==> config.mk <==
export PLATFORM = ihp-sg13g2
export DESIGN_NAME = mem_port_arbiter
export DESIGN_NICKNAME = d
export VERILOG_FILES = /design/src/rtl/argon_mem_pkg.sv /design/src/rtl/mem_rr_pick.sv /design/src/rtl/mem_port_arbiter.sv
export SDC_FILE = /design/constraint.sdc
export NUM_CORES = 1
export LEC_CHECK = 0
export BUFFER_PORTS_ARGS = -buffer_cell sg13g2_buf_4
export CORE_ASPECT_RATIO = 1.2
export CORE_UTILIZATION = 25
export DETAILED_ROUTE_END_ITERATION = 8
export SLEW_MARGIN = 20
export SYNTH_ARGS = -nofsm -noshare
export SYNTH_HDL_FRONTEND = slang
export SYNTH_SLANG_ARGS = --single-unit
==> constraint.sdc <==
create_clock -name i_clk -period 2.6 [get_ports i_clk]
set_clock_uncertainty 0.15 [all_clocks]
set_input_delay 0.39 -clock i_clk [delete_from_list [all_inputs] [get_ports i_clk]]
set_output_delay 0.39 -clock i_clk [all_outputs]
set_load 0.1 [all_outputs]
==> src/rtl/argon_mem_pkg.sv <==
// argon_mem_pkg: shared types, mask encodings and alignment helpers for the memory port arbiter
package argon_mem_pkg;

  typedef enum logic [1:0] {SIZE_BYTE = 2'b00, SIZE_HALF = 2'b01, SIZE_WORD = 2'b10} size_e;

  localparam logic [2:0] RD_MASK_IDLE = 3'b000;
  localparam logic [2:0] RD_MASK_BYTE = 3'b001;
  localparam logic [2:0] RD_MASK_HALF = 3'b011;
  localparam logic [2:0] RD_MASK_WORD = 3'b111;

  localparam logic [1:0] WR_MASK_NONE = 2'b00;
  localparam logic [1:0] WR_MASK_BYTE = 2'b01;
  localparam logic [1:0] WR_MASK_HALF = 2'b10;
  localparam logic [1:0] WR_MASK_WORD = 2'b11;

  typedef enum logic [1:0] {ST_IDLE, ST_ACCESS, ST_DONE} state_e;

  typedef enum logic {REQ_IF = 1'b0, REQ_D = 1'b1} req_e;

  // Size 11 has no legal encoding, so it is treated like a misaligned access.
  function automatic logic bad_align(logic [1:0] size, logic [1:0] a);
    return size == 2'b11 || (size == SIZE_HALF && a[0]) || (size == SIZE_WORD && a != 2'b00);
  endfunction

  function automatic logic [2:0] rd_mask(logic [1:0] size);
    return size == SIZE_BYTE ? RD_MASK_BYTE : size == SIZE_HALF ? RD_MASK_HALF : RD_MASK_WORD;
  endfunction

  function automatic logic [1:0] wr_mask(logic [1:0] size);
    return size == SIZE_BYTE ? WR_MASK_BYTE : size == SIZE_HALF ? WR_MASK_HALF : WR_MASK_WORD;
  endfunction

endpackage

==> src/rtl/mem_rr_pick.sv <==
// mem_rr_pick: pending-request bits for IF and D with round-robin selection
module mem_rr_pick
  import argon_mem_pkg::*;
(
  input  logic       clk,
  input  logic       rst_n,
  input  logic       set_if,
  input  logic       set_d,
  input  logic       take,
  output logic [1:0] pending,
  output logic       grant_valid,
  output req_e       grant_id
);

  logic [1:0] pend_q, pend_d;
  req_e       last_q, last_d;

  // On a tie the port that was not served last wins.
  always_comb begin
    grant_valid = |pend_q;
    grant_id = (&pend_q) ? (last_q == REQ_IF ? REQ_D : REQ_IF) : (pend_q[REQ_D] ? REQ_D : REQ_IF);
    pend_d = pend_q | {set_d, set_if};
    last_d = last_q;
    if (take) begin
      pend_d[grant_id] = 1'b0;
      last_d = grant_id;
    end
  end

  always_ff @(posedge clk or negedge rst_n) begin
    if (!rst_n) begin
      pend_q <= '0;
      last_q <= REQ_IF;
    end else begin
      pend_q <= pend_d;
      last_q <= last_d;
    end
  end

  assign pending = pend_q;

endmodule

==> src/rtl/mem_port_arbiter.sv <==
// mem_port_arbiter: shares one fixed-latency memory port between instruction fetch and data access
module mem_port_arbiter
  import argon_mem_pkg::*;
#(
  parameter int MEM_LATENCY = 2,
  parameter int ADDR_W      = 32,
  parameter int DATA_W      = 32
) (
  input  logic              i_clk,
  input  logic              i_reset_n,
  input  logic              i_if_req,
  input  logic [ADDR_W-1:0] i_if_addr,
  output logic              o_if_done,
  output logic              o_if_err,
  output logic [DATA_W-1:0] o_if_rdata,
  input  logic              i_d_req,
  input  logic              i_d_we,
  input  logic [1:0]        i_d_size,
  input  logic [ADDR_W-1:0] i_d_addr,
  input  logic [DATA_W-1:0] i_d_wdata,
  output logic              o_d_done,
  output logic              o_d_err,
  output logic [DATA_W-1:0] o_d_rdata,
  output logic [ADDR_W-1:0] o_mem_addr,
  output logic [DATA_W-1:0] o_mem_wdata,
  output logic [2:0]        o_mem_rd_mask,
  output logic [1:0]        o_mem_wr_mask,
  input  logic [DATA_W-1:0] i_mem_data
);

  logic [ADDR_W-1:0] if_addr_q, if_addr_d, d_addr_q, d_addr_d, mem_addr_q, mem_addr_d, sel_addr;
  logic [DATA_W-1:0] d_wdata_q, d_wdata_d, mem_wdata_q, mem_wdata_d, fin_rdata;
  logic [DATA_W-1:0] if_rdata_q, if_rdata_d, d_rdata_q, d_rdata_d;
  logic [1:0]        d_size_q, d_size_d, wr_mask_q, wr_mask_d, sel_size, pending;
  logic [2:0]        rd_mask_q, rd_mask_d;
  logic [3:0]        cnt_q, cnt_d;
  logic              d_we_q, d_we_d, sel_we, sel_bad, busy, acc_if, acc_d, take, fin, fin_err;
  logic              if_done_q, if_done_d, if_err_q, if_err_d, d_done_q, d_done_d, d_err_q, d_err_d;
  logic              grant_valid;
  req_e              grant_id, owner_q, owner_d;
  state_e            state_q, state_d;

  mem_rr_pick u_pick (
    .clk        (i_clk),
    .rst_n      (i_reset_n),
    .set_if     (acc_if),
    .set_d      (acc_d),
    .take       (take),
    .pending    (pending),
    .grant_valid(grant_valid),
    .grant_id   (grant_id)
  );

  always_comb begin
    busy = state_q != ST_IDLE;
    acc_if = i_if_req & ~pending[REQ_IF] & ~(busy & owner_q == REQ_IF);
    acc_d = i_d_req & ~pending[REQ_D] & ~(busy & owner_q == REQ_D);
    if_addr_d = acc_if ? i_if_addr : if_addr_q;
    d_addr_d = acc_d ? i_d_addr : d_addr_q;
    d_we_d = acc_d ? i_d_we : d_we_q;
    d_size_d = acc_d ? i_d_size : d_size_q;
    d_wdata_d = acc_d ? i_d_wdata : d_wdata_q;
    sel_addr = grant_id == REQ_D ? d_addr_q : if_addr_q;
    sel_size = grant_id == REQ_D ? d_size_q : SIZE_WORD;
    sel_we = grant_id == REQ_D & d_we_q;
    sel_bad = bad_align(sel_size, sel_addr[1:0]);
    state_d = state_q;
    cnt_d = cnt_q;
    owner_d = owner_q;
    take = 1'b0;
    mem_addr_d = mem_addr_q;
    mem_wdata_d = mem_wdata_q;
    rd_mask_d = rd_mask_q;
    wr_mask_d = wr_mask_q;
    fin = 1'b0;
    fin_err = 1'b0;
    fin_rdata = '0;
    if (state_q == ST_IDLE && grant_valid) begin
      take = 1'b1;
      owner_d = grant_id;
      if (sel_bad) begin
        state_d = ST_DONE;
        fin = 1'b1;
        fin_err = 1'b1;
      end else begin
        state_d = ST_ACCESS;
        cnt_d = 4'(MEM_LATENCY - 1);
        mem_addr_d = sel_addr;
        mem_wdata_d = sel_we ? d_wdata_q : '0;
        rd_mask_d = sel_we ? RD_MASK_IDLE : rd_mask(sel_size);
        wr_mask_d = sel_we ? wr_mask(sel_size) : WR_MASK_NONE;
      end
    end else if (state_q == ST_ACCESS) begin
      cnt_d = cnt_q - 4'd1;
      if (cnt_q == 4'd0) begin
        state_d = ST_DONE;
        fin = 1'b1;
        fin_rdata = wr_mask_q != WR_MASK_NONE ? '0 : i_mem_data;
        mem_addr_d = '0;
        mem_wdata_d = '0;
        rd_mask_d = RD_MASK_IDLE;
        wr_mask_d = WR_MASK_NONE;
      end
    end else if (state_q == ST_DONE) begin
      state_d = ST_IDLE;
    end
    if_done_d = fin & owner_d == REQ_IF;
    d_done_d = fin & owner_d == REQ_D;
    if_err_d = fin_err & owner_d == REQ_IF;
    d_err_d = fin_err & owner_d == REQ_D;
    if_rdata_d = owner_d == REQ_IF ? fin_rdata : '0;
    d_rdata_d = owner_d == REQ_D ? fin_rdata : '0;
  end

  // Reset also abandons an in-flight access: state, outputs and latches all clear at once.
  always_ff @(posedge i_clk or negedge i_reset_n) begin
    if (!i_reset_n) begin
      if_addr_q <= '0;
      d_addr_q <= '0;
      d_we_q <= 1'b0;
      d_size_q <= '0;
      d_wdata_q <= '0;
      state_q <= ST_IDLE;
      cnt_q <= '0;
      owner_q <= REQ_IF;
      mem_addr_q <= '0;
      mem_wdata_q <= '0;
      rd_mask_q <= RD_MASK_IDLE;
      wr_mask_q <= WR_MASK_NONE;
      if_done_q <= 1'b0;
      if_err_q <= 1'b0;
      if_rdata_q <= '0;
      d_done_q <= 1'b0;
      d_err_q <= 1'b0;
      d_rdata_q <= '0;
    end else begin
      if_addr_q <= if_addr_d;
      d_addr_q <= d_addr_d;
      d_we_q <= d_we_d;
      d_size_q <= d_size_d;
      d_wdata_q <= d_wdata_d;
      state_q <= state_d;
      cnt_q <= cnt_d;
      owner_q <= owner_d;
      mem_addr_q <= mem_addr_d;
      mem_wdata_q <= mem_wdata_d;
      rd_mask_q <= rd_mask_d;
      wr_mask_q <= wr_mask_d;
      if_done_q <= if_done_d;
      if_err_q <= if_err_d;
      if_rdata_q <= if_rdata_d;
      d_done_q <= d_done_d;
      d_err_q <= d_err_d;
      d_rdata_q <= d_rdata_d;
    end
  end

  assign o_if_done = if_done_q;
  assign o_if_err = if_err_q;
  assign o_if_rdata = if_rdata_q;
  assign o_d_done = d_done_q;
  assign o_d_err = d_err_q;
  assign o_d_rdata = d_rdata_q;
  assign o_mem_addr = mem_addr_q;
  assign o_mem_wdata = mem_wdata_q;
  assign o_mem_rd_mask = rd_mask_q;
  assign o_mem_wr_mask = wr_mask_q;

endmodule
# Word level (Yosys, flattened, before mapping)
# Cells that the tools add are included.
[classes]
eq_ne = 7
bitwise_logic = 20
muxes = 50
addsub = 1
n_reduce_logical = 20
n_lt_le_gt_ge = 2
[op_table]
columns = ["operator", "count"]
rows = [
  ["two-way mux 32 bit", 14],
  ["two-way mux 2 bit", 13],
  ["two-way mux 3 bit", 7],
  ["two-way mux 1 bit", 12],
  ["two-way mux 4 bit", 3],
  ["bitwise AND 1 bit", 11],
  ["nonzero test 2 bit", 5],
  ["== test 2 bit (second input constant)", 3],
  ["NOT 1 bit", 6],
  ["AND reduction 2 bit", 3],
  ["== test 2 x 1 -> 1 bit (second input constant)", 2],
  ["logical AND 1 bit", 4],
  ["zero test 2 bit", 2],
  ["zero test 4 bit", 1],
  ["subtractor 4 x 1 -> 4 bit (second input constant)", 1],
  ["inequality test 3 x 2 -> 1 bit (second input constant)", 1],
  ["AND reduction 3 bit", 1],
  ["nonzero test 3 bit", 1],
  ["bitwise AND 2 bit", 1],
  ["logical OR 1 bit", 2],
  ["< comparator 1 x 2 -> 1 bit (second input constant)", 1],
  ["inequality test 2 bit (second input constant)", 1],
  ["NOT 2 bit", 1],
  ["bitwise OR 2 bit", 1],
  ["3 further kinds", 3],
]
[totals]
register_bits = 246
inputBits = 135
word_cells = 120
out_inout_bits = 137

# Longest topological paths before layout
# Gate-level depths: netlist of run 1.
[logic_depth]
word_depth = 10
mapped_depth = 9

# By module
# A second synthesis of run 1 with hierarchy kept.
[hier_totals]
cells_unflattened = 711
area_unflattened_um2 = 18392.5
[by_module_without_submodules]
columns = ["module", "cells_per_inst", "area_each_um2", "instances", "seq_area_each_um2"]
rows = [
  ["mem_port_arbiter", 696, 18140.3, 1, 11904.3],
  ["mem_rr_pick", 15, 252.2, 1, 147.0],
]

# Least setup slack after synthesis of run 1
# OpenSTA, ideal clock, no wires.
[synth_timing]
path_type = "register to register"
from = "register state_q[0]"
to = "register if_rdata_q[10], in the netlist o_if_rdata[10]"
setup_slack_ns = 1.214
stages_incl_launch_ff = 8
required_ns = 2.334
arrival_time_ns = 1.120
period_less_slack_ns = 1.386
cell_sequence = "dfrbpq_1 -> buf_16 -> nor2b_2 -> nand2_2 -> or2_1 -> nor4_2 -> buf_8 -> and2_1"
[synth_via]
elab_chain_len = 4
[synth_rtl]
columns = ["element", "line_no", "source"]
rows = [
  ["start: declaration", "mem_port_arbiter.sv:41", "state_e state_q, state_d;"],
  ["start signal: assignment", "mem_port_arbiter.sv:142", "state_q <= state_d;"],
  ["== test 2 x 1 -> 1 bit or zero test 2 bit (tied branches)", "mem_port_arbiter.sv:93, mem_port_arbiter.sv:78", ""],
  ["two-way mux 32 bit or logical AND 1 bit (tied branches)", "mem_port_arbiter.sv:93, mem_port_arbiter.sv:78", ""],
  ["two-way mux 32 bit or two-way mux 1 bit (tied branches)", "mem_port_arbiter.sv:78", "if (state_q == ST_IDLE && grant_valid) begin"],
  ["two-way mux 32 bit (*)", "mem_port_arbiter.sv:111", "if_rdata_d = owner_d == REQ_IF ? fin_rdata : '0;"],
  ["via if_rdata_d[10]", "mem_port_arbiter.sv:33", "logic [DATA_W-1:0] if_rdata_q, if_rdata_d, d_rdata_q, d_rdata_d;"],
  ["end signal: assignment", "mem_port_arbiter.sv:151", "if_rdata_q <= if_rdata_d;"],
  ["end: declaration", "mem_port_arbiter.sv:33", ""],
]
# Mark *: on every way through the listed nets, which the timed path passes. The rest lies on a longest branch.
# A chain may end at the register's enable or synchronous reset.

# Final worst setup path of run 1
[layout_timing]
from = "register u_pick.pend_q[1], in the netlist u_pick.pending[1]"
to = "register mem_addr_q[9], in the netlist o_mem_addr[9]"
[layout_via]
elab_chain_len = 9
[layout_rtl]
columns = ["element", "line_no", "source"]
rows = [
  ["start: declaration", "mem_rr_pick.sv:15", "logic [1:0] pend_q, pend_d;"],
  ["start signal: assignment", "mem_rr_pick.sv:35", "pend_q <= pend_d;"],
  ["two-way mux 1 bit or AND reduction 2 bit (tied branches)", "mem_rr_pick.sv:21", "grant_id = (&pend_q) ? (last_q == REQ_IF ? REQ_D : REQ_IF) : (pend_q[REQ_D] ? REQ_D : REQ_IF);"],
  ["two-way mux 1 bit", "mem_rr_pick.sv:21", ""],
  ["two-way mux 2 bit", "mem_port_arbiter.sv:64", "sel_size = grant_id == REQ_D ? d_size_q : SIZE_WORD;"],
  ["== test 2 x 1 -> 1 bit", "argon_mem_pkg.sv:22", "return size == 2'b11 || (size == SIZE_HALF && a[0]) || (size == SIZE_WORD && a != 2'b00);"],
  ["logical AND 1 bit", "argon_mem_pkg.sv:22", ""],
  ["logical OR 1 bit (2 in series)", "argon_mem_pkg.sv:22", ""],
  ["inequality test 2 bit (no source line)", "n/a", ""],
  ["AND reduction 3 bit (no source line)", "n/a", ""],
  ["end signal: assignment", "mem_port_arbiter.sv:145", "mem_addr_q <= mem_addr_d;"],
  ["end: declaration", "mem_port_arbiter.sv:31", "logic [ADDR_W-1:0] if_addr_q, if_addr_d, d_addr_q, d_addr_d, mem_addr_q, mem_addr_d, sel_addr;"],
]
# Parallel ways exist; a longest one is shown, timed or not. The select of a mux whose other input is x is not followed.

==> results of run 1 <==
-- through the flow --
step / utilization / setup slack, ps
floorplan: - / 1210
global placement: 0.314 / 665
detailed placement: 0.314 / 642
CTS: 0.340 / 631
global route: 0.340 / 492
finish: 0.340 / 696
-- logic make-up after synthesis --
family	after synthesis	share of synthesized area
flops	246	0.680
mux	168	0.172
compound gates	53	0.0311
xor+xnor	1	0.000819
simple gates	146	0.0760
buf+inv	75	0.0403
-- placed cells by master (no fill, tap or decap), drive strengths merged, types with 5 or more instances in the layout --
master,instances
a21o,5
a21oi,14
a22oi,30
and2,99
buf,405
dfrbpq,246
inv,35
mux2,168
nand2,12
nor2,12
or2,5
-- final cells by class --
cell class / instances / area, um^2
fill: 4282 / 45900
sequential: 246 / 12100
multi-input combinational: 368 / 4960
timing repair buffer: 364 / 4640
clock buffer: 41 / 1860
inverter: 34 / 185
clock inverter: 1 / 7.26
-- per-layer routing --
layer	vias to the layer above	GRT usage	routed length (um)
Metal2	2721	0.139	21100
Metal3	57	0.0876	17200
Metal5	-	0	0
Metal4	0	0.00169	929
Metal1	3265	-	-
-- report_power, final --
part / total [W] / switching [W] / internal (W)
Sequential: 0.00747 / 0.000504 / 0.00696
Combinational: 0.00445 / 0.00263 / 0.00182
Clock: 0.00342 / 0.00112 / 0.00230
Total: 0.0153 / 0.00426 / 0.0111
-- worst max path at each step --
| stage | from | to | slack, ps |
|---|---|---|---|
| final | u_pick.pending[1] | o_mem_addr[9] | 700 |
| after global placement | state_q[0] | o_if_rdata[12] | 660 |
| after floorplan | state_q[0] | o_if_rdata[10] | 1210 |
| after CTS | u_pick.pending[0] | o_if_rdata[16] | 630 |
| after detailed placement | u_pick.pending[0] | o_if_rdata[12] | 640 |
| after global routing | u_pick.pending[0] | o_if_rdata[16] | 490 |
-- worst max-delay path: cells and delay by family (launching register included) --
family	cells	cell delay, ps
buffers and inverters	3	630
and+or+nand+nor	3	580
DFF	1	210
muxes	1	210
-- state kept, by name, indices dropped and copies added, names as in the netlist --
name	cells
d_addr_q	32
d_wdata_q	32
if_addr_q	32
o_d_rdata	32
o_if_rdata	32
o_mem_addr	32
o_mem_wdata	32
cnt_q	4
o_mem_rd_mask	3
d_size_q	2
o_mem_wr_mask	2
state_q	2
u_pick.pending	2
d_we_q	1
o_d_done	1
o_d_err	1
o_if_done	1
o_if_err	1
owner_q	1
u_pick.last_q	1
==> implementation parameters, run 1 <==
Parameter                              Value

Die
  Area of the placeable core    69600 um^2
  Overall die height    327 um
  Site row count    76
  Number of tap cells added at floorplan    0
  Horizontal die dimension    278 um
  Die area    slightly above 90000 um^2
  Number of I/O pins    272
  Starting density of the core    0.255

Worst setup path
  Slack of the worst reg-to-reg path    700 ps
  Critical Path Sink Type    flip-flop
  List of cells traversed by the critical path    inv_1 -> or4_1 -> and4_1 -> nor2_1 -> buf_1 -> buf_1 -> mux2_1
  Maximum fanout count along the critical path    8
  Library cell appearing most often on the critical path    sg13g2_buf_1
  Arrival time at the worst endpoint    1890 ps
  Slowest cell on crit path    sg13g2_buf_1
  Crit start category    flip-flop
  Required time at the endpoint of the critical path    2590 ps
  Reg-to-Reg End    o_mem_addr[9]
  Launch point of the worst reg-to-reg path    u_pick.pending[1]
  Largest incremental delay on the critical path    around 260 ps
  Start-to-end type of the worst setup path    flip-flop to flip-flop
  Depth of the worst register-to-register path    7

Cells and area
  Final instance area    23700 um^2
  Signed area change from the synthesized netlist to the final layout    33.7%
  # nets final    1189
  # diodes    0
  Fraction of layout cells with a size suffix above 1    0.311
  Post-route non-filler standard cell count    1054

Logic synthesis
  Synth top area share    0.680
  Synthesized area per cell    between 20 and 30 um^2
  Ranking of synthesized cells by instance count    246 x sg13g2_dfrbpq_1, 168 x sg13g2_mux2_1, 99 x sg13g2_and2_1
  Sequential cell area fraction in the yosys report    0.680
  Mapped Area    17700 um^2
  Total of warnings raised by yosys    1
  Top-count cell post-synth    sg13g2_dfrbpq_1
  FF+latch count, synth    246
  Number of cells produced by synthesis    689
  Post-Synthesis Net Count    824
  Prevailing post-synth register cell    sg13g2_dfrbpq_1
  Synth top area cells    sg13g2_dfrbpq_1 68%, sg13g2_mux2_1 17%, sg13g2_and2_1 5.1%, sg13g2_a22oi_1 1.8%, sg13g2_inv_1 1.0%
  Cell variety after synth    30
  Most area-hungry cell type in the Yosys netlist    sg13g2_dfrbpq_1

Placed design
  DP HPWL    31900 um
  Final RePlAce weighted congestion    0.526
  Cell area after placement    21800 um^2
  Number of cells in the design after placement    approximately 1000
  Port-buffer cells    271

Timing
  Fmax    0.525 GHz
  Fin. max-slew vios    0
  Fin crit period    1900 ps
  Tightest slew margin relative to the limit    0.773
  Total negative setup slack    0 ps
  Final hold viol count    0
  Pin slew with the least headroom to its limit    569 ps
  Unrepaired setup endpoints after global routing    no
  Max-fanout violation count    0
  Number of setup violations in the final report    0
  Final cycle utilization of the critical path    0.732
  Final Hold Slack    between 100 and 150 ps

CTS
  Skew-Pair Late Insertion Delay    between 200 and 300 ps
  Buffers inserted during post-CTS setup optimization    0
  Total of cells resized after clock tree synthesis    0
  CTS tree    built
  Clock input transition at the sequential cells of the worst setup and hold paths    about 30 ps
  Clk root buf    sg13g2_buf_16
  Buffers from clock root to sink, at most    3
  Post-CTS Hold Buffers    0
  H-tree levels    3
  Num Clock Sinks    246
  Number of buffers created by CTS    40

Routing
  DR WL/cell    37.3 um
  DRT Pass-1 Iters    4
  Drc violations    0
  Number of DRC markers in iteration 0    between 200 and 300
  Final antenna-violating net count    0
  Overall via count from detail_route    6043
  Ratio of routed vias to standard cells    5.73
  Overall routed net length    39300 um

Min path
  Type of the tightest min-delay check    input pin to flip-flop
  Worst hold path stage count    2
  Hold Startpoint    i_mem_data[1]
  Endpoint, Worst Hold    o_if_rdata[1]

GRT
  Via count of the first global-routing pass    6733
  Remaining global-route overflow    0
  Maximum number of pins on one net before global-route repair    9
  Wire length of the first global-routing pass    55900 um
  Antenna violations before repair    0
  GRT Util Overall    0.0560

Run
  Maximum capacitance violations    0

Power
  Pwr Total    approximately 0.015 W
  Lkg Pwr    3090 nW
  Areal power density over the cells    647 nW/um^2
  Maximum resistive drop on vdd    around 8.0 mV

Run status
  Result of the run    complete, no violations
(Power assumes the default switching activity.)
==> inputs of run 2 (changes only) <==
clock period = 1.7 ns   (was 2.6 ns; I/O delays follow)
==> implementation parameters, run 2 (synthesis results as in run 1) <==
Parameter                              Value

Worst setup path
  Launch point of the worst reg-to-reg path    u_pick.pending[1]
  Critical path buffers and inverters    4 (+1)
  Maximum fanout count along the critical path    8 (unchanged)
  Critical Path Sink Type    flip-flop
  Depth of the worst register-to-register path    8 (+1)
  Slowest cell on crit path    sg13g2_or4_1
  List of cells traversed by the critical path    inv_1 -> or4_1 -> and4_1 -> nor2_1 -> buf_8 -> buf_8 -> buf_1 -> mux2_1
  Kind of cell with the highest combined delay on the critical path    simple AND/OR/NAND/NOR gates
  Largest incremental delay on the critical path    240 ps (-20 ps)
  Slack of the worst reg-to-reg path    120 ps (-570 ps)
  Start-to-end type of the worst setup path    flip-flop to flip-flop
  Library cell appearing most often on the critical path    sg13g2_buf_8
  Reg-to-Reg End    o_mem_wdata[20]
  Arrival time at the worst endpoint    1560 ps (-330 ps)
  Required time at the endpoint of the critical path    1680 ps (-910 ps)
  Crit start category    flip-flop

Routing
  Ratio of routed vias to standard cells    5.63 (-1.9%)
  Overall via count from detail_route    6227 (+3.0%)
  DR WL/cell    36.7 um (-1.6%)
  Overall routed net length    40600 um (+3.4%)
  Drc violations    0 (unchanged)
  DRT Pass-1 Iters    4 (unchanged)
  Final antenna-violating net count    0 (unchanged)
  Number of DRC markers in iteration 0    310 (+11%)

Min path
  Worst hold path stage count    2 (unchanged)
  Hold Startpoint    i_if_addr[17]
  Type of the tightest min-delay check    input pin to flip-flop
  Endpoint, Worst Hold    if_addr_q[17]

GRT
  GR Util Metal2    0.149 (+0.00989)
  Antenna violations before repair    0 (unchanged)
  Remaining global-route overflow    0 (unchanged)
  Metal3 Track Usage GR    0.0888 (+0.00116)
  Layer carrying the most global-route usage    Metal2
  Wire length of the first global-routing pass    58500 um (+4.7%)
  Via count of the first global-routing pass    6903 (+2.5%)
  Maximum number of pins on one net before global-route repair    9 (unchanged)
  GRT Util Overall    0.0583 (+0.00232)
  GRT Metal4 Usage    0.000750 (-0.000938)

Die
  Site row count    76 (unchanged)
  Overall die height    327 um (unchanged)
  Horizontal die dimension    278 um (unchanged)
  Starting density of the core    0.255 (unchanged)
  Number of tap cells added at floorplan    0 (unchanged)
  Number of I/O pins    272 (unchanged)
  Die area    90900 um^2 (unchanged)
  Area of the placeable core    69600 um^2 (unchanged)

CTS
  Clk root buf    sg13g2_buf_16
  Buffers from clock root to sink, at most    3 (unchanged)
  Clock input transition at the sequential cells of the worst setup and hold paths    20 ps (about the same)
  Skew-Pair Late Insertion Delay    260 ps (about the same)
  H-tree levels    3 (unchanged)
  Number of buffers created by CTS    40 (unchanged)
  Total of cells resized after clock tree synthesis    0 (unchanged)
  CTS tree    built
  Num Clock Sinks    246 (unchanged)

Run
  Maximum capacitance violations    0 (unchanged)

Cells and area
  Final instance area    24700 um^2 (+4.4%)
  # nets final    1242 (+4.5%)
  Highest-count cells in the layout ignoring fill and taps    274 x sg13g2_buf_4, 246 x sg13g2_dfrbpq_1, 168 x sg13g2_mux2_1, 99 x sg13g2_and2_1, 65 x sg13g2_buf_1
  Fraction of layout cells with a size suffix above 1    0.322 (+0.0104)
  # diodes    0 (unchanged)
  Signed area change from the synthesized netlist to the final layout    39.6%
  Fill cell total of the finished layout    4204 (-1.8%)
  Leading cell type in the layout, fill and taps excluded    sg13g2_buf_4

Timing
  Unrepaired setup endpoints after global routing    no
  Max-fanout violation count    0 (unchanged)
  Final cycle utilization of the critical path    0.927 (+0.194)
  Fin crit period    1580 ps (-328 ps)
  Fmax    0.635 GHz (+21%)
  Final hold viol count    0 (unchanged)
  Tightest slew margin relative to the limit    0.894 (+0.120)
  Pin slew with the least headroom to its limit    267 ps (-302 ps)
  Total negative setup slack    0 ps (unchanged)
  Number of setup violations in the final report    0 (unchanged)
  Fin. max-slew vios    0 (unchanged)

Power
  Switching component of the power    0.00661 W (+55%)
  Share of total power in the clock network    0.220 (-0.003)
  Fraction of power consumed by combinational cells    0.300 (+0.010)
  Share of power burned in registers    0.480 (-0.007)
  Maximum resistive drop on vdd    11.8 mV (+47%)
  Areal power density over the cells    963 nW/um^2 (+49%)
  Switching share of power    0.277 (-0.000642)
  Lkg Pwr    3040 nW (-1.4%)
  Total internal power    0.0172 W (+55%)

Placed design
  Final RePlAce weighted congestion    0.529 (+0.53%)
  Cell area after placement    22100 um^2 (+1.3%)
  DP HPWL    32100 um (+0.87%)
  Port-buffer cells    271 (unchanged)

Run status
  Result of the run    complete, no violations
==> run 2: cell types whose count changed in the layout (fill, tap and decap cells not counted) <==
cell | previous run | this run
sg13g2_dlygate4sd3_1 | 0 | 46
sg13g2_buf_1 | 86 | 65
sg13g2_buf_2 | 6 | 19
sg13g2_buf_8 | 1 | 13
sg13g2_buf_4 | 271 | 274
==> run 2: worst max path at each step <==
| stage | from | to | depth (start not counted) |
|---|---|---|---|
| global route | u_pick.pending[1] | o_mem_addr[21] | 7 |
| global placement | state_q[0] | o_d_rdata[6] | 7 |
| floorplan | state_q[0] | o_if_rdata[10] | 7 |
| CTS | u_pick.pending[1] | o_mem_addr[17] | 8 |
| finish | u_pick.pending[1] | o_mem_wdata[20] | 8 |
| detailed placement | u_pick.pending[1] | o_mem_addr[17] | 8 |
==> run 2: worst register-to-register path: cells and delay by family (launching register included) <==
family	cells	stage delay, ps
DFF	1	210
and+or+nand+nor	3	480
buffers and inverters	4	450
muxes	1	180
==> run 2: area by class of cell <==
type,instances,area (um^2),share of cell area
sequential,246,12100,0.487
timing repair buffer,417,5680,0.229
multi-input combinational,368,4960,0.201
clock buffer,41,1860,0.0752
inverter,34,185,0.00748
clock inverter,1,7.26,0.000293
==> run 2: what timing repair did <==
action,CTS,global route
setup buffers,0,0
endpoints found under the hold margin,64,14
hold buffers,32,14
==> run 2: metal layers <==
| metal | wire length (um) | part of all wire |
|---|---|---|
| Metal5 | 0 | 0 |
| Metal4 | 371 | 0.0091 |
| Metal3 | 17300 | 0.43 |
| Metal2 | 23000 | 0.57 |
==> run 2: metrics by stage <==
stage | total power (W) | hold WS, ps | instances | util | setup WS (ps)
2_1_floorplan | 0.0166 | 148 | 689 | - | 314
4_1_cts | 0.0240 | 1.21 | 1093 | 0.352 | 123
3_3_place_gp | 0.0186 | 158 | 1019 | 0.318 | 170
3_5_place_dp | 0.0187 | 159 | 1019 | 0.318 | 124
6_report | 0.0238 | 41.1 | 1107 | 0.355 | 125
5_1_grt | 0.0248 | 0.0807 | 1107 | 0.355 | 2.49
==> run 2: power by group through the flow <==
stage / clock network (W) / registers, W / logic (W)
floorplan: 0 / 0.0136 / 0.00296
global placement: 0 / 0.0115 / 0.00707
detailed placement: 0 / 0.0115 / 0.00715
CTS: 0.00531 / 0.0115 / 0.00720
global route: 0.00555 / 0.0116 / 0.00757
finish: 0.00524 / 0.0114 / 0.00716
==> inputs of run 3 (changes only) <==
SYNTH_HIERARCHICAL = 1   (was default)
==> implementation parameters, run 3 <==
Parameter                              Value

Worst setup path
  Arrival time at the worst endpoint    1600 ps (+40 ps)
  Launch point of the worst reg-to-reg path    u_pick/last_q
  Slack of the worst reg-to-reg path    80 ps (-40 ps)
  Start-to-end type of the worst setup path    flip-flop to flip-flop
  Maximum fanout count along the critical path    7 (-1)
  Required time at the endpoint of the critical path    1680 ps (about the same)
  Crit start category    flip-flop
  Reg-to-Reg End    o_mem_addr[5]
  Critical Path Sink Type    flip-flop
  Depth of the worst register-to-register path    9 (+1)

Cells and area
  # diodes    0 (unchanged)
  Fraction of layout cells with a size suffix above 1    0.296 (-0.0259)
  Share of the core filled with cells in the final layout    0.362 (+0.00655)
  # nets final    1349 (+8.6%)
  Area taken by flip-flops and latches    12100 um^2 (unchanged)
  Highest-count cells in the layout ignoring fill and taps    278 x sg13g2_buf_4, 246 x sg13g2_dfrbpq_1, 166 x sg13g2_mux2_1, 109 x sg13g2_dlygate4sd3_1, 92 x sg13g2_buf_1
  Signed area change from the synthesized netlist to the final layout    43.4%
  Leading cell type in the layout, fill and taps excluded    sg13g2_buf_4
  Multi-input gate area in the final layout    5530 um^2 (+11%)
  Fill cell total of the finished layout    4328 (+2.9%)

Routing
  DRT Pass-1 Iters    4 (unchanged)
  Overall via count from detail_route    6848 (+10%)
  Final antenna-violating net count    0 (unchanged)
  Drc violations    0 (unchanged)
  Overall routed net length    41500 um (+2.3%)
  Metal2 Routed Length    23100 um (+0.70%)
  Wire length on Metal4    447 um (+20%)
  DR WL/cell    34.2 um (-6.7%)
  Ratio of routed vias to standard cells    5.64 (+0.28%)
  Routed length on Metal3    18000 um (+4.0%)
  Number of DRC markers in iteration 0    278 (-10%)

Logic synthesis
  Synthesized area per cell    25.9 um^2 (+0.53%)
  Cell variety after synth    28 (-6.7%)
  Ranking of synthesized cells by instance count    246 x sg13g2_dfrbpq_1, 166 x sg13g2_mux2_1, 69 x sg13g2_and2_1
  Multiplexer share of the synthesized area    0.164 (-0.00817)
  Simple-gate portion of the synthesized area    0.102 (+0.0263)
  Mapped Area    18400 um^2 (+3.7%)
  Xor and xnor fraction of the mapped netlist area    0 (-0.000819)
  FF+latch count, synth    246 (unchanged)
  Most area-hungry cell type in the Yosys netlist    sg13g2_dfrbpq_1
  Sequential cell area fraction in the yosys report    0.655 (-0.0245)
  Synthesized-area fraction occupied by ao, oa, aoi and oai cells    0.0345 (+0.00337)
  Synth top area share    0.655 (-0.0245)
  Total of warnings raised by yosys    4 (+3)
  Top-count cell post-synth    sg13g2_dfrbpq_1
  Number of cells produced by synthesis    711 (+3.2%)
  Largest family of logic cells by synthesized area    multiplexers
  Synth top area cells    sg13g2_dfrbpq_1 66%, sg13g2_mux2_1 16%, sg13g2_and2_1 3.4%, sg13g2_and4_1 2.8%, sg13g2_a21o_1 2.5%
  Prevailing post-synth register cell    sg13g2_dfrbpq_1
  Post-Synthesis Net Count    846 (+2.7%)

Run status
  Result of the run    complete, no violations

Timing
  Total negative setup slack    0 ps (unchanged)
  Worst setup margin    81.0 ps (-43.7 ps)
  Pin slew with the least headroom to its limit    271 ps (+3.60 ps)
  Fin crit period    1620 ps (+43.7 ps)
  Fin. max-slew vios    0 (unchanged)
  Final cycle utilization of the critical path    0.952 (+0.0257)
  Number of setup violations in the final report    0 (unchanged)
  Unrepaired setup endpoints after global routing    no
  Max-fanout violation count    0 (unchanged)
  Tightest slew margin relative to the limit    0.892 (-0.00144)
  Fmax    0.618 GHz (-2.7%)
  Final hold viol count    0 (unchanged)

CTS
  Clock input transition at the sequential cells of the worst setup and hold paths    30 ps (about the same)
  Num Clock Sinks    246 (unchanged)
  Number of buffers created by CTS    40 (unchanged)
  Clk root buf    sg13g2_buf_16
  Buffers from clock root to sink, at most    3 (unchanged)
  H-tree levels    3 (unchanged)
  Skew-Pair Late Insertion Delay    260 ps (about the same)
  CTS tree    built

GRT
  Remaining global-route overflow    0 (unchanged)
  GR Util Metal2    0.145 (-0.00449)
  Antenna violations before repair    0 (unchanged)
  Wire length of the first global-routing pass    60100 um (+2.7%)
  Via count of the first global-routing pass    7518 (+8.9%)
  GRT Util Overall    0.0570 (-0.00131)
  Metal3 Track Usage GR    0.0887 (-0.000140)
  GRT Metal4 Usage    0 (-0.000750)
  Maximum number of pins on one net before global-route repair    9 (unchanged)
  Layer carrying the most global-route usage    Metal2

Power
  Fraction of power consumed by combinational cells    0.312 (+0.012)
  Switching share of power    0.277 (-0.000571)
  Switching component of the power    0.00665 W (+0.64%)
  Share of total power in the clock network    0.218 (-0.002)
  Maximum resistive drop on vdd    11.0 mV (-6.6%)
  Lkg Pwr    3180 nW (+4.4%)
  Total internal power    0.0174 W (+0.93%)
  Share of power burned in registers    0.470 (-0.010)
  Areal power density over the cells    911 nW/um^2 (-5.4%)

Die
  Site row count    78 (+2.6%)
  Die area    93900 um^2 (+3.3%)
  Horizontal die dimension    283 um (+1.6%)
  Starting density of the core    0.252 (-0.00226)
  Number of tap cells added at floorplan    0 (unchanged)
  Area of the placeable core    72900 um^2 (+4.7%)
  Overall die height    332 um (+1.7%)
  Number of I/O pins    272 (unchanged)

Min path
  Endpoint, Worst Hold    if_addr_q[30]
  Hold Startpoint    i_if_addr[30]
  Worst hold path stage count    2 (unchanged)
  Type of the tightest min-delay check    input pin to flip-flop

Placed design
  Pre-CTS setup slack    9.84 ps (-114 ps)
  Final RePlAce weighted congestion    0.523 (-1.1%)
  Port-buffer cells    271 (unchanged)
  DP HPWL    32500 um (+1.1%)

Run
  Maximum capacitance violations    0 (unchanged)
-- run 3: final cells by class --
type	count	share of cell area
Clock buffer	41	0.0705
Clock inverter	1	0.000275
Inverter	7	0.00144
Multi-Input combinational cell	408	0.210
Sequential cell	246	0.457
Timing Repair Buffer	511	0.261
-- run 3: timing repair --
action,in CTS,in global routing
resized for setup,1,2
pin swaps,0,0
hold endpoints to repair,118,23
hold buffers,86,23
endpoints found under the setup margin,1,16
setup buffers,0,1
-- run 3: routing by layer --
layer / up-vias / part of all wire
Metal1: 3680 / -
Metal2: 3118 / 0.56
Metal4: 0 / 0.011
Metal5: - / 0
Metal3: 50 / 0.43
-- run 3: metrics by stage --
stage / hold WS (ps) / power [W] / area, um^2 / std cells
after floorplan: 141 / 0.0167 / 18400 / 711
after global placement: 159 / 0.0186 / 22700 / 1062
after detailed placement: 147 / 0.0187 / 22700 / 1062
after CTS: 0.368 / 0.0241 / 26000 / 1190
after global routing: 0.304 / 0.0249 / 26400 / 1214
final: 42.6 / 0.0240 / 26400 / 1214
-- run 3: kinds of logic (layout without fill, tap and decap cells) --
family	after synthesis	count (layout)
AOI/OAI and AO/OA	54	54
muxes	166	166
buffers and inverters	57	560
and+or+nand+nor	188	188
DFF	246	246
-- run 3: how the worst max path moves through the flow --
stage                      endpoint  cells past startpoint  slack [ps]               from
finish                o_mem_addr[5]                      9          80      u_pick/last_q
global route         o_if_rdata[13]                      7           3  u_pick/pending[0]
CTS                  o_mem_wdata[7]                      9          70      u_pick/last_q
detailed placement  o_mem_wdata[17]                      9          10      u_pick/last_q
global placement     o_mem_addr[11]                      9          40      u_pick/last_q
floorplan            o_mem_addr[16]                     10         270  u_pick/pending[0]
-- run 3: critical path: stages (launching register included) --
cell	delay [ps]
sg13g2_dfrbpq_1	190
sg13g2_nand2_1	80
sg13g2_and2_2	130
sg13g2_buf_2	100
sg13g2_nor3_1	130
sg13g2_a21o_2	150
sg13g2_and2_1	130
sg13g2_buf_4	140
sg13g2_buf_1	120
sg13g2_mux2_1	170
-- run 3: power by group through the flow --
stage | registers [W] | clock network, W | logic [W]
4_1_cts | 0.0113 | 0.00531 | 0.00749
2_1_floorplan | 0.0132 | 0 | 0.00345
6_report | 0.0113 | 0.00524 | 0.00749
5_1_grt | 0.0115 | 0.00554 | 0.00793
3_5_place_dp | 0.0114 | 0 | 0.00732
3_3_place_gp | 0.0114 | 0 | 0.00724
